**src/rtl/rr_grant_arbiter.sv**
```systemverilog
// Round-robin arbiter over 2**N requesters; registered one-hot grant plus index, 1-cycle req->gnt.
// A grant is held until done, withdrawal of the owner's req, or MAX_HOLD expiry; no preemption.
module rr_grant_arbiter #(
  parameter int N        = 2,
  parameter int MAX_HOLD = 8
) (
  input  logic            clk,
  input  logic            rst_n,
  input  logic [2**N-1:0] req,
  input  logic            done,
  output logic [2**N-1:0] gnt,
  output logic [N-1:0]    gnt_idx,
  output logic            gnt_valid,
  output logic            timeout
);

  localparam int NR = 2**N;
  localparam logic [15:0] HOLD_LIM = 16'((MAX_HOLD == 0) ? 0 : MAX_HOLD - 1);

  typedef enum logic {IDLE, BUSY} state_t;

  state_t          state_q, state_d;
  logic [NR-1:0]   gnt_q, gnt_d;
  logic [N-1:0]    gnt_idx_q, gnt_idx_d;
  logic [N-1:0]    last_q, last_d;
  logic [15:0]     hold_cnt_q, hold_cnt_d;
  logic            timeout_q, timeout_d;

  logic [N-1:0]    cand;
  logic [N-1:0]    winner;
  logic            found;
  logic            rel_done, rel_wd, rel_to;

  // Scan last+1, last+2, ... wrapping; the final candidate is last itself.
  always_comb begin
    cand   = '0;
    winner = '0;
    found  = 1'b0;
    for (int i = 1; i <= NR; i++) begin
      cand = last_q + N'(i);
      if (!found && req[cand]) begin
        winner = cand;
        found  = 1'b1;
      end
    end
  end

  assign rel_done = done;
  assign rel_wd   = !req[gnt_idx_q];
  assign rel_to   = (MAX_HOLD != 0) && (hold_cnt_q == HOLD_LIM);

  always_comb begin
    state_d    = state_q;
    gnt_d      = gnt_q;
    gnt_idx_d  = gnt_idx_q;
    last_d     = last_q;
    hold_cnt_d = hold_cnt_q;
    timeout_d  = 1'b0;
    case (state_q)
      IDLE: begin
        gnt_d = '0;
        if (found) begin
          gnt_d[winner] = 1'b1;
          gnt_idx_d     = winner;
          hold_cnt_d    = '0;
          state_d       = BUSY;
        end
      end
      BUSY: begin
        hold_cnt_d = (hold_cnt_q == 16'hFFFF) ? hold_cnt_q : hold_cnt_q + 16'd1;
        if (rel_done || rel_wd || rel_to) begin
          last_d    = gnt_idx_q;
          gnt_d     = '0;
          state_d   = IDLE;
          // Flag only revocations the owner did not also ask for.
          timeout_d = rel_to && !rel_done && !rel_wd;
        end
      end
      default: state_d = IDLE;
    endcase
  end

  always_ff @(posedge clk or negedge rst_n) begin
    if (!rst_n) begin
      state_q    <= IDLE;
      gnt_q      <= '0;
      gnt_idx_q  <= '0;
      last_q     <= '1;
      hold_cnt_q <= '0;
      timeout_q  <= 1'b0;
    end else begin
      state_q    <= state_d;
      gnt_q      <= gnt_d;
      gnt_idx_q  <= gnt_idx_d;
      last_q     <= last_d;
      hold_cnt_q <= hold_cnt_d;
      timeout_q  <= timeout_d;
    end
  end

  assign gnt       = gnt_q;
  assign gnt_idx   = gnt_idx_q;
  assign gnt_valid = (state_q == BUSY);
  assign timeout   = timeout_q;

endmodule

```
**config.mk**
```make
export PLATFORM = ihp-sg13g2
export DESIGN_NAME = rr_grant_arbiter
export DESIGN_NICKNAME = d
export VERILOG_FILES = /design/src/rtl/rr_grant_arbiter.sv
export SDC_FILE = /design/constraint.sdc
export NUM_CORES = 1
export LEC_CHECK = 0
export ABC_AREA = 1
export BUFFER_PORTS_ARGS = -buffer_cell sg13g2_buf_4
export CAP_MARGIN = 20
export CORE_MARGIN = 20
export CORE_UTILIZATION = 51
export CTS_CLUSTER_DIAMETER = 100
export DETAILED_ROUTE_END_ITERATION = 6
export PLACE_DENSITY_LB_ADDON = 0.05
export SYNTH_ARGS = -nofsm -noshare
export SYNTH_HDL_FRONTEND = slang
export SYNTH_SLANG_ARGS = --single-unit
```
**constraint.sdc**
```tcl
create_clock -name clk -period 1.9 [get_ports clk]
set_input_delay 0.57 -clock clk [delete_from_list [all_inputs] [get_ports clk]]
set_output_delay 0.57 -clock clk [all_outputs]
set_load 0.02 [all_outputs]
```
# == Word-level counts from Yosys, hierarchy flattened ==
# Index checks and enable logic that the tools add are counted.
# totals
ff_bits,26
in_bits,7
out_inout_bits,8
word_cells,70
# classes
n_addsub,4
magnitude_cmp,7
n_eq_ne,5
mux,31
bitwise,1
reduce_logical,16
# ops
op,count
2-to-1 mux 16 bit,2
case mux 16 bit (2 select lines),1
less-than comparator 2 x 3 -> 1 bit (second input constant),6
adder 16 x 1 -> 16 bit (second input constant),1
== test 16 bit (second input constant),1
== test 16 x 3 -> 1 bit (second input constant),1
2-to-1 mux 1 bit,14
binary-select mux 1 bit (select 2 bit),5
2-to-1 mux 2 bit,4
2-to-1 mux 4 bit,2
case mux 4 bit (2 select lines),1
logical AND 1 bit,6
AND reduction 2 bit,3
zero test 1 bit,5
adder 2 bit (second input constant),2
!= test 2 bit (second input constant),2
adder 2 x 1 -> 2 bit (second input constant),1
demux 1 bit (select 2 bit),1
>= comparator 2 x 1 -> 1 bit (second input constant),1
logical OR 1 bit,2
!= test 2 x 1 -> 1 bit (second input constant),1
case mux 1 bit (2 select lines),1
inverter 1 bit,1

# == Depth between registers and ports, before layout ==
# Gate-level depths: netlist (run 1).
# logic_depth
depth_word,19
depth_mapped,13
ltp_nobuf,13

# == Worst setup path before layout (run 1) ==
# OpenSTA, ideal clock, no wires.
# synth_timing
path_type,input port to flip-flop
from,input req[3]
to,register hold_cnt_q[7]
setup_time_ps,117
arrival_ps,1411
t_required_ps,1783
setup_slack_ps,372
cell_stages,12
cell_sequence,nand2_1 -> inv_1 -> a21oi_1 -> inv_1 -> nor2_1 -> nand2_1 -> nand2_1 -> nand2_1 -> o21ai_1 -> buf_8 -> nand3_1 -> nand2_1
# synth_between
elab_chain_cells,14
elab_cells_between_ends,20
classes_between,1 x eq/ne; 12 x mux; 7 x reduce/logical
# synth_lines
element,line,rtl
from (decl),9,"input logic [2**N-1:0] req,"
binary-select mux 1 bit (select 2 bit),41,if (!found && req[cand]) begin
2-to-1 mux 1 bit (not written as such),41,
2-to-1 mux 1 bit,41,
zero test 1 bit,41,
logical AND 1 bit,41,
2-to-1 mux 1 bit,41,
zero test 1 bit,41,
logical AND 1 bit,41,
2-to-1 mux 1 bit,41,
zero test 1 bit,41,
logical AND 1 bit,41,
2-to-1 mux 1 bit (*),41,
!= test 2 bit (no line) (*),-,
AND reduction 2 bit (no line) (*),-,
to (signal assigned),96,hold_cnt_q <= hold_cnt_d;
to (decl),26,"logic [15:0] hold_cnt_q, hold_cnt_d;"
# Mark *: on every way between the ends. The rest lies on a longest branch, timed or not. The select of a mux whose other input is x is not followed.
# A chain may end at the register's enable or synchronous reset.

# == Worst setup path after layout (run 1) ==
# layout_timing
from,input req[1]
to,register hold_cnt_q[3]
# Same word-level chain as after synthesis.

==> key figures, run 1 <==
Critical path
  – Cell-by-cell trace of the critical path: buf_4 > nand2b_1 > o21ai_1 > inv_1 > nor2_1 > nand2_1 > nand2_1 > nand2_1 > o21ai_1 > buf_2 > nand3_1 > nand2_1
  – CP arrival: 1.72 ns
  – Worst reg2reg path endpoint: hold_cnt_q[3]
  – Master of the slowest instance on the critical path: buf_2
  – Cell depth of the worst flop-to-flop path: 11
  – Setup crit end kind: flip-flop
  – Crit path kind: in -> reg
  – Highest fanout seen on the critical path: 8
  – Required time of the worst setup path: 1.98 ns
  – Kind of start point of the critical path: input pin
  – Worst flop-to-flop path startpoint: hold_cnt_q[0]
  – Register-to-register setup slack: 0.31 ns
  – Total buffers and inverters traversed by the critical path: 3
  – Most Frequent Cell on Critical Path: nand2_1
  – CP top delay family: simple AND/OR/NAND/NOR gates
  – Highest cell delay on the worst timing path: 0.22 ns
  – Worst Setup SP: req[1]

Die
  – Count of inserted tapcells: 0
  – Effective utilization at floorplan: 0.553
  – Number of rows in the core area: 18
  – # IOs: 15
  – Die Outline Area: 12,800 um2
  – Die Y-Extent: 113 um
  – Placeable core region: 4930 um2
  – Width of the die: 113 um

STA
  – Total negative slack for setup checks: 0 ns
  – Worst hold margin: 0.299 ns
  – Maximum clock skew at final layout: 0.00555 ns
  – Post-layout min period: 1.65 ns
  – Maximum clock rate: 608 MHz
  – Final hold vios: 0
  – Final worst-path cycle share: 0.866
  – Pins Over Slew Limit: 0
  – Count of endpoints failing setup in the final report: 0
  – Pins over their fanout limit: 0
  – Worst rel slew slack: 0.851
  – RSZ-0062 raised after global routing: no
  – Tightest Pin Transition: 0.373 ns

Clocking
  – H-tree depth reported by CTS: 2
  – Number of buffers on the longest clock path: 2
  – Number of sinks driven by the clock tree: 26
  – Root buffer cell: buf_4
  – Clock tree from TritonCTS: built
  – Resized Gates After CTS: 0
  – Clock-pin slew on the worst setup and hold paths: 0.04 ns
  – Clock insertion delay at the later pin of the skew report: 0.20 ns
  – Clock buffer count from CTS: 5
  – Post-CTS setup buffers: 0
  – Count of hold buffers inserted by post-cts repair: 0

Cells and area
  – Final Util: 0.615
  – Combined area of the multi-input logic cells: 1180 um2
  – Number of nets in the final layout: 240
  – Fillers: 261
  – Register Area: 1270 um2
  – Fraction of final layout cells sized beyond drive strength 1: 0.112
  – Number of diodes added for antenna fixing: 0
  – Commonest non-fill, non-tap cells in the layout: 49 x nand2_1, 41 x inv_1, 26 x dfrbpq_1
  – Layout Area Growth over Synthesis: 11.3%
  – Design Area, Final: 3030 um2
  – Most common cell after layout, fill and taps aside: nand2_1
  – Finished Layout Cells: 233

Yosys
  – Area fraction of the dominant cell type after synthesis: 0.467
  – Cell Area, Synth: 2730 um2
  – Synthesized netlist net count: 213
  – Largest area contributor in the netlist: dfrbpq_1
  – Average instance area after synthesis: 13.2 um2
  – Count of yosys warnings during synthesis: 1
  – Synth top area cells: dfrbpq_1 47%, nand2_1 13%, nand3_1 8.3%
  – Sequential share of the synthesized area: 0.467
  – Cells after Synth: 206
  – Number of synthesized register bits: 26
  – Unique masters post-synth: 18

Routing
  – Number of optimization iterations in the first detailed-route pass: 4
  – Number of vias in the routed layout: 1,309
  – WL/cell: 18.6 um
  – Number of nets still failing antenna checks after routing: 0
  – Final routed wirelength across all metal layers: 4330 um
  – Routed via count divided by cell count: 5.62
  – Drt first-iter violations: 42
  – DRC violation count after routing: 0

Placement
  – Number of placed instances with taps included: 226
  – DP Wirelength: 3430 um
  – Cell area after placement: 2950 um2
  – Number of port buffers: 14
  – Placer Congestion: 0.483

Global route
  – Wire length of the first global-routing pass: 7470 um
  – Largest net degree at the start of global routing: 9
  – Overflow left after global routing: 0
  – Initial antenna violation count: 0
  – Via count of the first global-routing pass: 1,358
  – GR Util All Layers: 0.0526

Job
  – Count of maximum capacitance violations: 0

Hold path
  – Destination of the worst hold path: hold_cnt_q[2]
  – Worst min-delay path class: reg -> reg
  – Hold-critical path depth: 2
  – HP Start: hold_cnt_q[2]

Status
  – Result of the run: finished clean

Pwr
  – Static Leakage: 134 nW
  – Power density over the cells: 577 nW/um2
  – Worst vdd rail ir drop: 4130 uV
[flip-flops by register name, summed over array words and instances (netlist names)]
| signal | flops |
|---|---|
| gnt_valid | 1 |
| timeout | 1 |
| hold_cnt_q | 16 |
| last_q | 2 |
| gnt_idx | 2 |
| gnt | 4 |
[layout make-up]
class | instances | area share
repair buffers | 24 | 0.0940
flip-flops and latches | 26 | 0.420
multi-input cells | 137 | 0.388
clock buffers | 5 | 0.0239
inverters | 39 | 0.0700
clock inverters | 2 | 0.00359
[metrics by stage]
stage | worst slack [ns] | power (mW)
3_3_place_gp | 0.135 | 1.53
2_1_floorplan | 0.372 | 1.37
6_report | 0.255 | 1.75
4_1_cts | 0.276 | 1.76
5_1_grt | 0.119 | 1.88
3_5_place_dp | 0.0753 | 1.55
[cell families (layout without fill, tap and decap cells)]
group                     count (synthesis)  in the layout  share of synthesized area
buffers and inverters                    43             70                      0.101
AOI/OAI and AO/OA                        27             27                     0.0919
xor gates and xnor gates                  1              1                    0.00533
and+or+nand+nor                         109            109                      0.335
DFF                                      26             26                      0.467
[routing by layer]
layer | track usage | routed length (um) | vias to the layer above
Metal1 | - | - | 725
Metal3 | 0.0870 | 2030 | 22
Metal2 | 0.128 | 2210 | 562
Metal5 | 0 | 0 | -
Metal4 | 0 | 86 | 0
[cells in the mapped netlist (all sizes together)]
master	n
inv	39
dfrbpq	26
nand4	4
xnor2	1
a21o	1
nand2	51
nor4	1
o21ai	17
nor3	7
a21oi	8
buf	4
a22oi	1
nand3	25
nand2b	9
nor2	12
[worst max-delay path by stage]
stage	endpoint	cells past startpoint
detailed placement	hold_cnt_q[6]	12
CTS	hold_cnt_q[6]	12
finish	hold_cnt_q[3]	12
global placement	hold_cnt_q[7]	13
global route	hold_cnt_q[1]	12
floorplan	hold_cnt_q[7]	12
[report_power, final]
part	switching (mW)	total, mW	internal, mW
logic	0.370	0.577	0.207
clock network	0.113	0.214	0.100
registers	0.0669	0.957	0.890
[worst reg2reg max path, stage by stage (launching register included)]
cell and delay [ns]:
dfrbpq_1 0.22, nand2_2 0.09, nor3_2 0.10, nand4_1 0.16
nor3_2 0.14, nand3_1 0.13, nor3_2 0.13, nand3_1 0.14
nand2_2 0.11, buf_4 0.14, nand3_1 0.07, nand2_1 0.04
No activity file was read; power rests on OpenSTA's default activity.
==> inputs of run 2 (changes only) <==
Settings changed: ABC_AREA 1 to not set, REMOVE_ABC_BUFFERS set to 1.
==> run 2 against run 1 <==
Clock-buffer cell count unchanged. Sequential share of layout area down 1.6 points. Global-route usage up 0.87 points. Non-clock buffer count up 2. Die area up 3.5%. Largest cell class is now multi-input gates. Largest power group unchanged.
==> key figures, run 2 <==
Clocking
  – H-tree depth reported by CTS: 2 (unchanged)
  – Count of hold buffers inserted by post-cts repair: 0 (unchanged)
  – Clock insertion delay at the later pin of the skew report: 0.20 ns (about the same)
  – Post-CTS setup buffers: 0 (unchanged)
  – Number of buffers on the longest clock path: 2 (unchanged)
  – Clock buffer count from CTS: 5 (unchanged)
  – Resized Gates After CTS: 0 (unchanged)
  – Clock tree from TritonCTS: built
  – Root buffer cell: buf_4
  – Number of sinks driven by the clock tree: 26 (unchanged)
  – Clock-pin slew on the worst setup and hold paths: 0.06 ns (+0.02 ns)

Cells and area
  – Number of nets in the final layout: 213 (-11%)
  – Commonest non-fill, non-tap cells in the layout: 26 x dfrbpq_1, 19 x buf_4, 17 x nand2_1
  – Most common cell after layout, fill and taps aside: dfrbpq_1
  – Layout Area Growth over Synthesis: 9.79%
  – Finished Layout Cells: 206 (-12%)
  – Fraction of final layout cells sized beyond drive strength 1: 0.121 (+0.00977)
  – Fillers: 290 (+11%)
  – Most flops, register: hold_cnt_q
  – Number of diodes added for antenna fixing: 0 (unchanged)
  – Flip-flop count of the largest register after layout: 16 (unchanged)
  – Final Util: 0.587 (-0.0281)

Routing
  – Wire length on Metal4: 159 um (+85%)
  – Metal2 Wirelength: 3010 um (+36%)
  – DRC violation count after routing: 0 (unchanged)
  – WL/cell: 26.9 um (+45%)
  – Number of nets still failing antenna checks after routing: 0 (unchanged)
  – Drt first-iter violations: 149 (+250%)
  – Wire length on Metal3: 2370 um (+17%)
  – Number of optimization iterations in the first detailed-route pass: 4 (unchanged)
  – Routed via count divided by cell count: 7.21 (+28%)
  – Final routed wirelength across all metal layers: 5540 um (+28%)
  – Top metal layer carrying routed signals: Metal5
  – Number of vias in the routed layout: 1,486 (+14%)

Die
  – Width of the die: 115 um (+1.7%)
  – Effective utilization at floorplan: 0.534 (-0.0182)
  – Count of inserted tapcells: 0 (unchanged)
  – Placeable core region: 5380 um2 (+9.1%)
  – Die Y-Extent: 115 um (+1.7%)
  – Die Outline Area: 13,200 um2 (+3.5%)
  – # IOs: 15 (unchanged)
  – Number of rows in the core area: 19 (+1)

Pwr
  – Power density over the cells: 539 nW/um2 (-6.5%)
  – Worst vdd rail ir drop: 3680 uV (-11%)
  – Static Leakage: 154 nW (+14%)
  – PnR Total Power: 1.70 mW (-2.7%)

STA
  – Final worst-path cycle share: 0.723 (-0.143)
  – Worst rel slew slack: 0.862 (+0.0105)
  – Maximum clock skew at final layout: 0.00911 ns (+0.00357 ns)
  – Post-layout min period: 1.37 ns (-0.271 ns)
  – RSZ-0062 raised after global routing: no
  – Pins Over Slew Limit: 0 (unchanged)
  – Pins over their fanout limit: 0 (unchanged)
  – Total negative slack for setup checks: 0 ns (unchanged)
  – Maximum clock rate: 728 MHz (+20%)
  – Count of endpoints failing setup in the final report: 0 (unchanged)
  – Final hold vios: 0 (unchanged)
  – Tightest Pin Transition: 0.347 ns (-0.0264 ns)

Critical path
  – Highest fanout seen on the critical path: 8 (unchanged)
  – Kind of start point of the critical path: flip-flop
  – Setup crit end kind: flip-flop
  – Crit path kind: reg -> reg
  – Register-to-register setup slack: 0.53 ns (+0.22 ns)
  – CP arrival: 1.43 ns (-0.29 ns)
  – Required time of the worst setup path: 1.95 ns (-0.03 ns)

Yosys
  – Most common flop cell mapped by yosys: dfrbpq_1
  – Area fraction of the dominant cell type after synthesis: 0.443 (-0.0242)
  – Count of yosys warnings during synthesis: 1 (unchanged)
  – Largest area contributor in the netlist: dfrbpq_1
  – Cells after Synth: 182 (-12%)
  – Top-count cell post-synth: dfrbpq_1
  – Unique masters post-synth: 30 (+12)
  – Sequential share of the synthesized area: 0.443 (-0.0242)
  – Average instance area after synthesis: 15.8 um2 (+19%)
  – Synth top area cells: dfrbpq_1 44%, a221oi_1 4.5%, nand2_1 4.3%
  – Cell Area, Synth: 2870 um2 (+5.5%)
  – Number of synthesized register bits: 26 (unchanged)
  – Commonest cells in the netlist: 26 x dfrbpq_1, 17 x nand2_1, 13 x a21oi_1

Global route
  – GR Util All Layers: 0.0612 (+0.00867)
  – Initial antenna violation count: 0 (unchanged)
  – Wire length of the first global-routing pass: 8910 um (+19%)
  – Largest net degree at the start of global routing: 9 (unchanged)
  – Via count of the first global-routing pass: 1,436 (+5.7%)
  – Overflow left after global routing: 0 (unchanged)

Placement
  – Number of port buffers: 14 (unchanged)
  – Placer Congestion: 0.464 (-4.1%)
  – DP Wirelength: 4140 um (+21%)
  – Number of placed instances with taps included: 199 (-12%)

Hold path
  – Worst min-delay path class: reg -> reg

Status
  – Result of the run: finished clean

Job
  – Count of maximum capacitance violations: 0 (unchanged)
-- run 2: worst max-delay path, stage by stage (launching register included) --
cell	delay (ns)
dfrbpq_1	0.23
nand3_1	0.32
nor3_2	0.34
a21oi_2	0.18
a221oi_1	0.17
-- run 2: cell families after synthesis --
group	after synthesis	share of synthesized area
buffers and inverters	19	0.0511
DFF	26	0.443
AOI/OAI and AO/OA	41	0.160
muxes	4	0.0253
and+or+nand+nor	92	0.320
-- run 2: worst paths after layout --
check	startpoint	endpoint	cells past startpoint
max	hold_cnt_q[2]	hold_cnt_q[13]	4
min	hold_cnt_q[11]	hold_cnt_q[11]	2
max reg2reg	hold_cnt_q[2]	hold_cnt_q[13]	4
min reg2reg	hold_cnt_q[11]	hold_cnt_q[11]	2
max in group asynchronous	rst_n	gnt_idx[0]	2
min in group asynchronous	rst_n	hold_cnt_q[1]	1
-- run 2: power breakdown --
group	switching (mW)	internal, mW
sequential	0.0668	0.897
clock	0.125	0.101
combinational	0.294	0.218
-- run 2: per-stage QoR --
stage,hold slack [ns],instance area (um2),worst slack [ns]
after CTS,0.329,3160,0.515
after global routing,0.365,3160,0.397
after detailed placement,0.313,3070,0.423
final,0.330,3160,0.526
after floorplan,0.280,2780,0.579
after global placement,0.310,3070,0.449
-- run 2: layer usage --
| metal | GRT usage | up-vias |
|---|---|---|
| Metal1 | - | 746 |
| Metal2 | 0.162 | 698 |
| Metal3 | 0.0919 | 40 |
| Metal4 | 0 | 2 |
| Metal5 | 0 | - |
-- run 2: layout make-up --
| type | count | area [um2] | share of cell area |
|---|---|---|---|
| Sequential cell | 26 | 1270 | 0.404 |
| Inverter | 10 | 54.4 | 0.0173 |
| Multi-Input combinational cell | 137 | 1450 | 0.461 |
| Clock inverter | 2 | 10.9 | 0.00345 |
| Timing Repair Buffer | 26 | 290 | 0.0920 |
| Clock buffer | 5 | 72.6 | 0.0230 |
==> inputs of run 3 (changes only) <==
Settings changed: ABC_AREA set to 1.
Clock period 1.9 ns to 1.4 ns, I/O delays scaled along.
==> run 3 against run 2 <==
The run now ends with negative setup slack unresolved. Critical path type unchanged. Worst hold slack got worse by 0.031 ns. Critical path depth is 7 higher. Clock-buffer cell count unchanged. Die area shrank 3.4%. Final area is 3.7% higher. Sequential share of layout area decreased by 1.2 points. Non-clock buffer count grew 24. Combinational power is 88% higher. Fmax is 3.1% lower. Global-route usage decreased by 0.32 points. Via count shrank 3.3%. Register-to-register slack got worse by 0.54 ns. Largest power group unchanged.
==> key figures, run 3 (synthesized netlist as in run 1, its figures left out) <==
Status
  – Result of the run: finished with violations
  – Violated checks: negative setup slack

Critical path
  – Highest cell delay on the worst timing path: 0.20 ns (-0.14 ns)
  – Master of the slowest instance on the critical path: dfrbpq_2
  – Required time of the worst setup path: 1.48 ns (-0.47 ns)
  – Register-to-register setup slack: -0.02 ns (-0.54 ns)
  – CP arrival: 1.50 ns (+0.07 ns)
  – Crit path kind: reg -> reg
  – Kind of start point of the critical path: flip-flop
  – Worst flop-to-flop path startpoint: hold_cnt_q[1]
  – Highest fanout seen on the critical path: 4 (-4)
  – Setup crit end kind: flip-flop
  – Worst reg2reg path endpoint: hold_cnt_q[12]
  – Cell-by-cell trace of the critical path: nand2_2 > nor3_2 > nand4_1 > nor3_2 > nand3_1 > nor3_2 > nand3_1 > nand2_2 > buf_2 > nand3_1 > nand2_1
  – Cell depth of the worst flop-to-flop path: 11 (+7)

Die
  – Die Y-Extent: 113 um (-1.7%)
  – Width of the die: 113 um (-1.7%)
  – Effective utilization at floorplan: 0.553 (+0.0182)
  – Placeable core region: 4930 um2 (-8.3%)
  – Count of inserted tapcells: 0 (unchanged)
  – Die Outline Area: 12,800 um2 (-3.4%)
  – Number of rows in the core area: 18 (-1)
  – # IOs: 15 (unchanged)

Hold path
  – Worst min-delay path class: reg -> reg
  – Hold-critical path depth: 2 (unchanged)
  – Destination of the worst hold path: hold_cnt_q[7]
  – HP Start: hold_cnt_q[7]

Clocking
  – Clock buffer count from CTS: 5 (unchanged)
  – Number of sinks driven by the clock tree: 26 (unchanged)
  – Number of buffers on the longest clock path: 2 (unchanged)
  – Clock-pin slew on the worst setup and hold paths: 0.05 ns (about the same)
  – Root buffer cell: buf_4
  – Clock insertion delay at the later pin of the skew report: 0.19 ns (about the same)
  – Clock tree from TritonCTS: built
  – H-tree depth reported by CTS: 2 (unchanged)

Cells and area
  – Fillers: 273 (-5.9%)
  – Most flops, register: hold_cnt_q
  – Design Area, Final: 3270 um2 (+3.7%)
  – Number of diodes added for antenna fixing: 0 (unchanged)
  – Register Area: 1280 um2 (+0.71%)
  – Commonest non-fill, non-tap cells in the layout: 49 x nand2_1, 38 x inv_1, 30 x buf_1
  – Combined area of the multi-input logic cells: 1180 um2 (-18%)
  – Layout Area Growth over Synthesis: 20.1%
  – Finished Layout Cells: 259 (+26%)
  – Number of nets in the final layout: 266 (+25%)
  – Fraction of final layout cells sized beyond drive strength 1: 0.151 (+0.0292)
  – Final Util: 0.664 (+0.0770)
  – Flip-flop count of the largest register after layout: 16 (unchanged)
  – Most common cell after layout, fill and taps aside: nand2_1

STA
  – Pins Over Slew Limit: 0 (unchanged)
  – Final hold vios: 0 (unchanged)
  – Maximum clock skew at final layout: 0.00396 ns (-0.00515 ns)
  – Tightest Pin Transition: 0.235 ns (-0.112 ns)
  – Worst hold margin: 0.299 ns (-0.0312 ns)
  – Final worst-path setup slack: -0.0181 ns (-0.544 ns)
  – Total negative slack for setup checks: -0.0397 ns (-0.0397 ns)
  – Pins over their fanout limit: 0 (unchanged)
  – RSZ-0062 raised after global routing: yes
  – Count of endpoints failing setup in the final report: 3 (+3)
  – Maximum clock rate: 705 MHz (-3.1%)
  – Post-layout min period: 1.42 ns (+0.0442 ns)
  – Worst rel slew slack: 0.906 (+0.0447)
  – Final worst-path cycle share: 1.01 (+0.290)

Routing
  – Number of optimization iterations in the first detailed-route pass: 4 (unchanged)
  – Routed via count divided by cell count: 5.55 (-23%)
  – Drt first-iter violations: 46 (-69%)
  – WL/cell: 19.0 um (-30%)
  – Number of nets still failing antenna checks after routing: 0 (unchanged)
  – Final routed wirelength across all metal layers: 4910 um (-11%)
  – DRC violation count after routing: 0 (unchanged)
  – Number of vias in the routed layout: 1,437 (-3.3%)

Placement
  – Worst Setup Slack post-DPL: -0.0881 ns (-0.511 ns)
  – Placer Congestion: 0.472 (+1.9%)
  – Cell area after placement: 3140 um2 (+2.1%)
  – Number of placed instances with taps included: 250 (+26%)
  – Number of port buffers: 14 (unchanged)
  – DP Wirelength: 3840 um (-7.1%)

Global route
  – Initial antenna violation count: 0 (unchanged)
  – GR Util All Layers: 0.0581 (-0.00315)
  – Via count of the first global-routing pass: 1,483 (+3.3%)
  – Wire length of the first global-routing pass: 8300 um (-6.8%)
  – Largest net degree at the start of global routing: 9 (unchanged)
  – Overflow left after global routing: 0 (unchanged)

Pwr
  – Net Sw Power: 0.807 mW (+66%)
  – Part of the total power dissipated in sequential elements: 0.509 (-0.057)
  – Power density over the cells: 781 nW/um2 (+45%)
  – Clock group share of total power: 0.114 (-0.019)
  – Worst vdd rail ir drop: 6490 uV (+76%)
  – PnR Total Power: 2.56 mW (+50%)
  – Static Leakage: 117 nW (-24%)
  – Combinational group share of total power: 0.377 (+0.076)
  – Internal power summed over all cells: 1.75 mW (+44%)
  – Net switching share of the total power: 0.316 (+0.0301)

Job
  – Count of maximum capacitance violations: 0 (unchanged)
run 3: changes by cell type in the layout (fill, tap and decap cells not counted), moves of 6 or more:
cell | before | now
nand2b_1 | 3 | 9
inv_1 | 12 | 38
a221oi_1 | 9 | 0
a22oi_1 | 7 | 1
nand2_1 | 17 | 49
o21ai_1 | 5 | 17
nand3_1 | 11 | 25
buf_1 | 12 | 30
run 3: critical path: cells and delay by family, from the launching register on:
| family | cells | cell delay (ns) |
|---|---|---|
| and+or+nand+nor | 10 | 1.02 |
| DFF | 1 | 0.20 |
| buffers and inverters | 1 | 0.11 |
run 3: worst max-delay path by stage:
stage                              from              to  slack, ns
after floorplan                  req[3]  hold_cnt_q[14]      -0.06
after global placement           req[3]          gnt[3]      -0.05
after detailed placement         req[3]          gnt[3]      -0.09
after CTS                 hold_cnt_q[1]  hold_cnt_q[10]     0.0002
after global routing      hold_cnt_q[1]  hold_cnt_q[12]      -0.14
final                     hold_cnt_q[1]  hold_cnt_q[12]      -0.02
run 3: area by class of cell:
class                   count  share of cell area
clock inverters             2             0.00333
repair buffers             50               0.154
inverters                  39              0.0665
flip-flops and latches     26               0.392
clock buffers               5              0.0222
multi-input cells         137               0.362
run 3: routing by layer:
metal	up-vias	track usage	part of all wire	routed length [um]
Metal1	782	-	-	-
Metal2	619	0.147	0.51	2510
Metal3	36	0.0924	0.45	2220
Metal4	0	0	0.037	183
Metal5	-	0	0	0
run 3: what timing repair did:
action / CTS / global route
pin swaps: 0 / 0
endpoints found under the setup margin: 7 / 22
hold endpoints to repair: 0 / 0
resized for setup: 0 / 11
setup buffers: 2 / 1
hold buffers: 0 / 0
run 3: power groups by stage:
stage / clock (mW) / combinational, mW / sequential (mW)
after CTS: 0.307 / 0.927 / 1.29
after floorplan: 0 / 0.459 / 1.35
final: 0.293 / 0.964 / 1.30
after global placement: 0 / 0.888 / 1.30
after global routing: 0.334 / 1.09 / 1.31
after detailed placement: 0 / 0.916 / 1.30
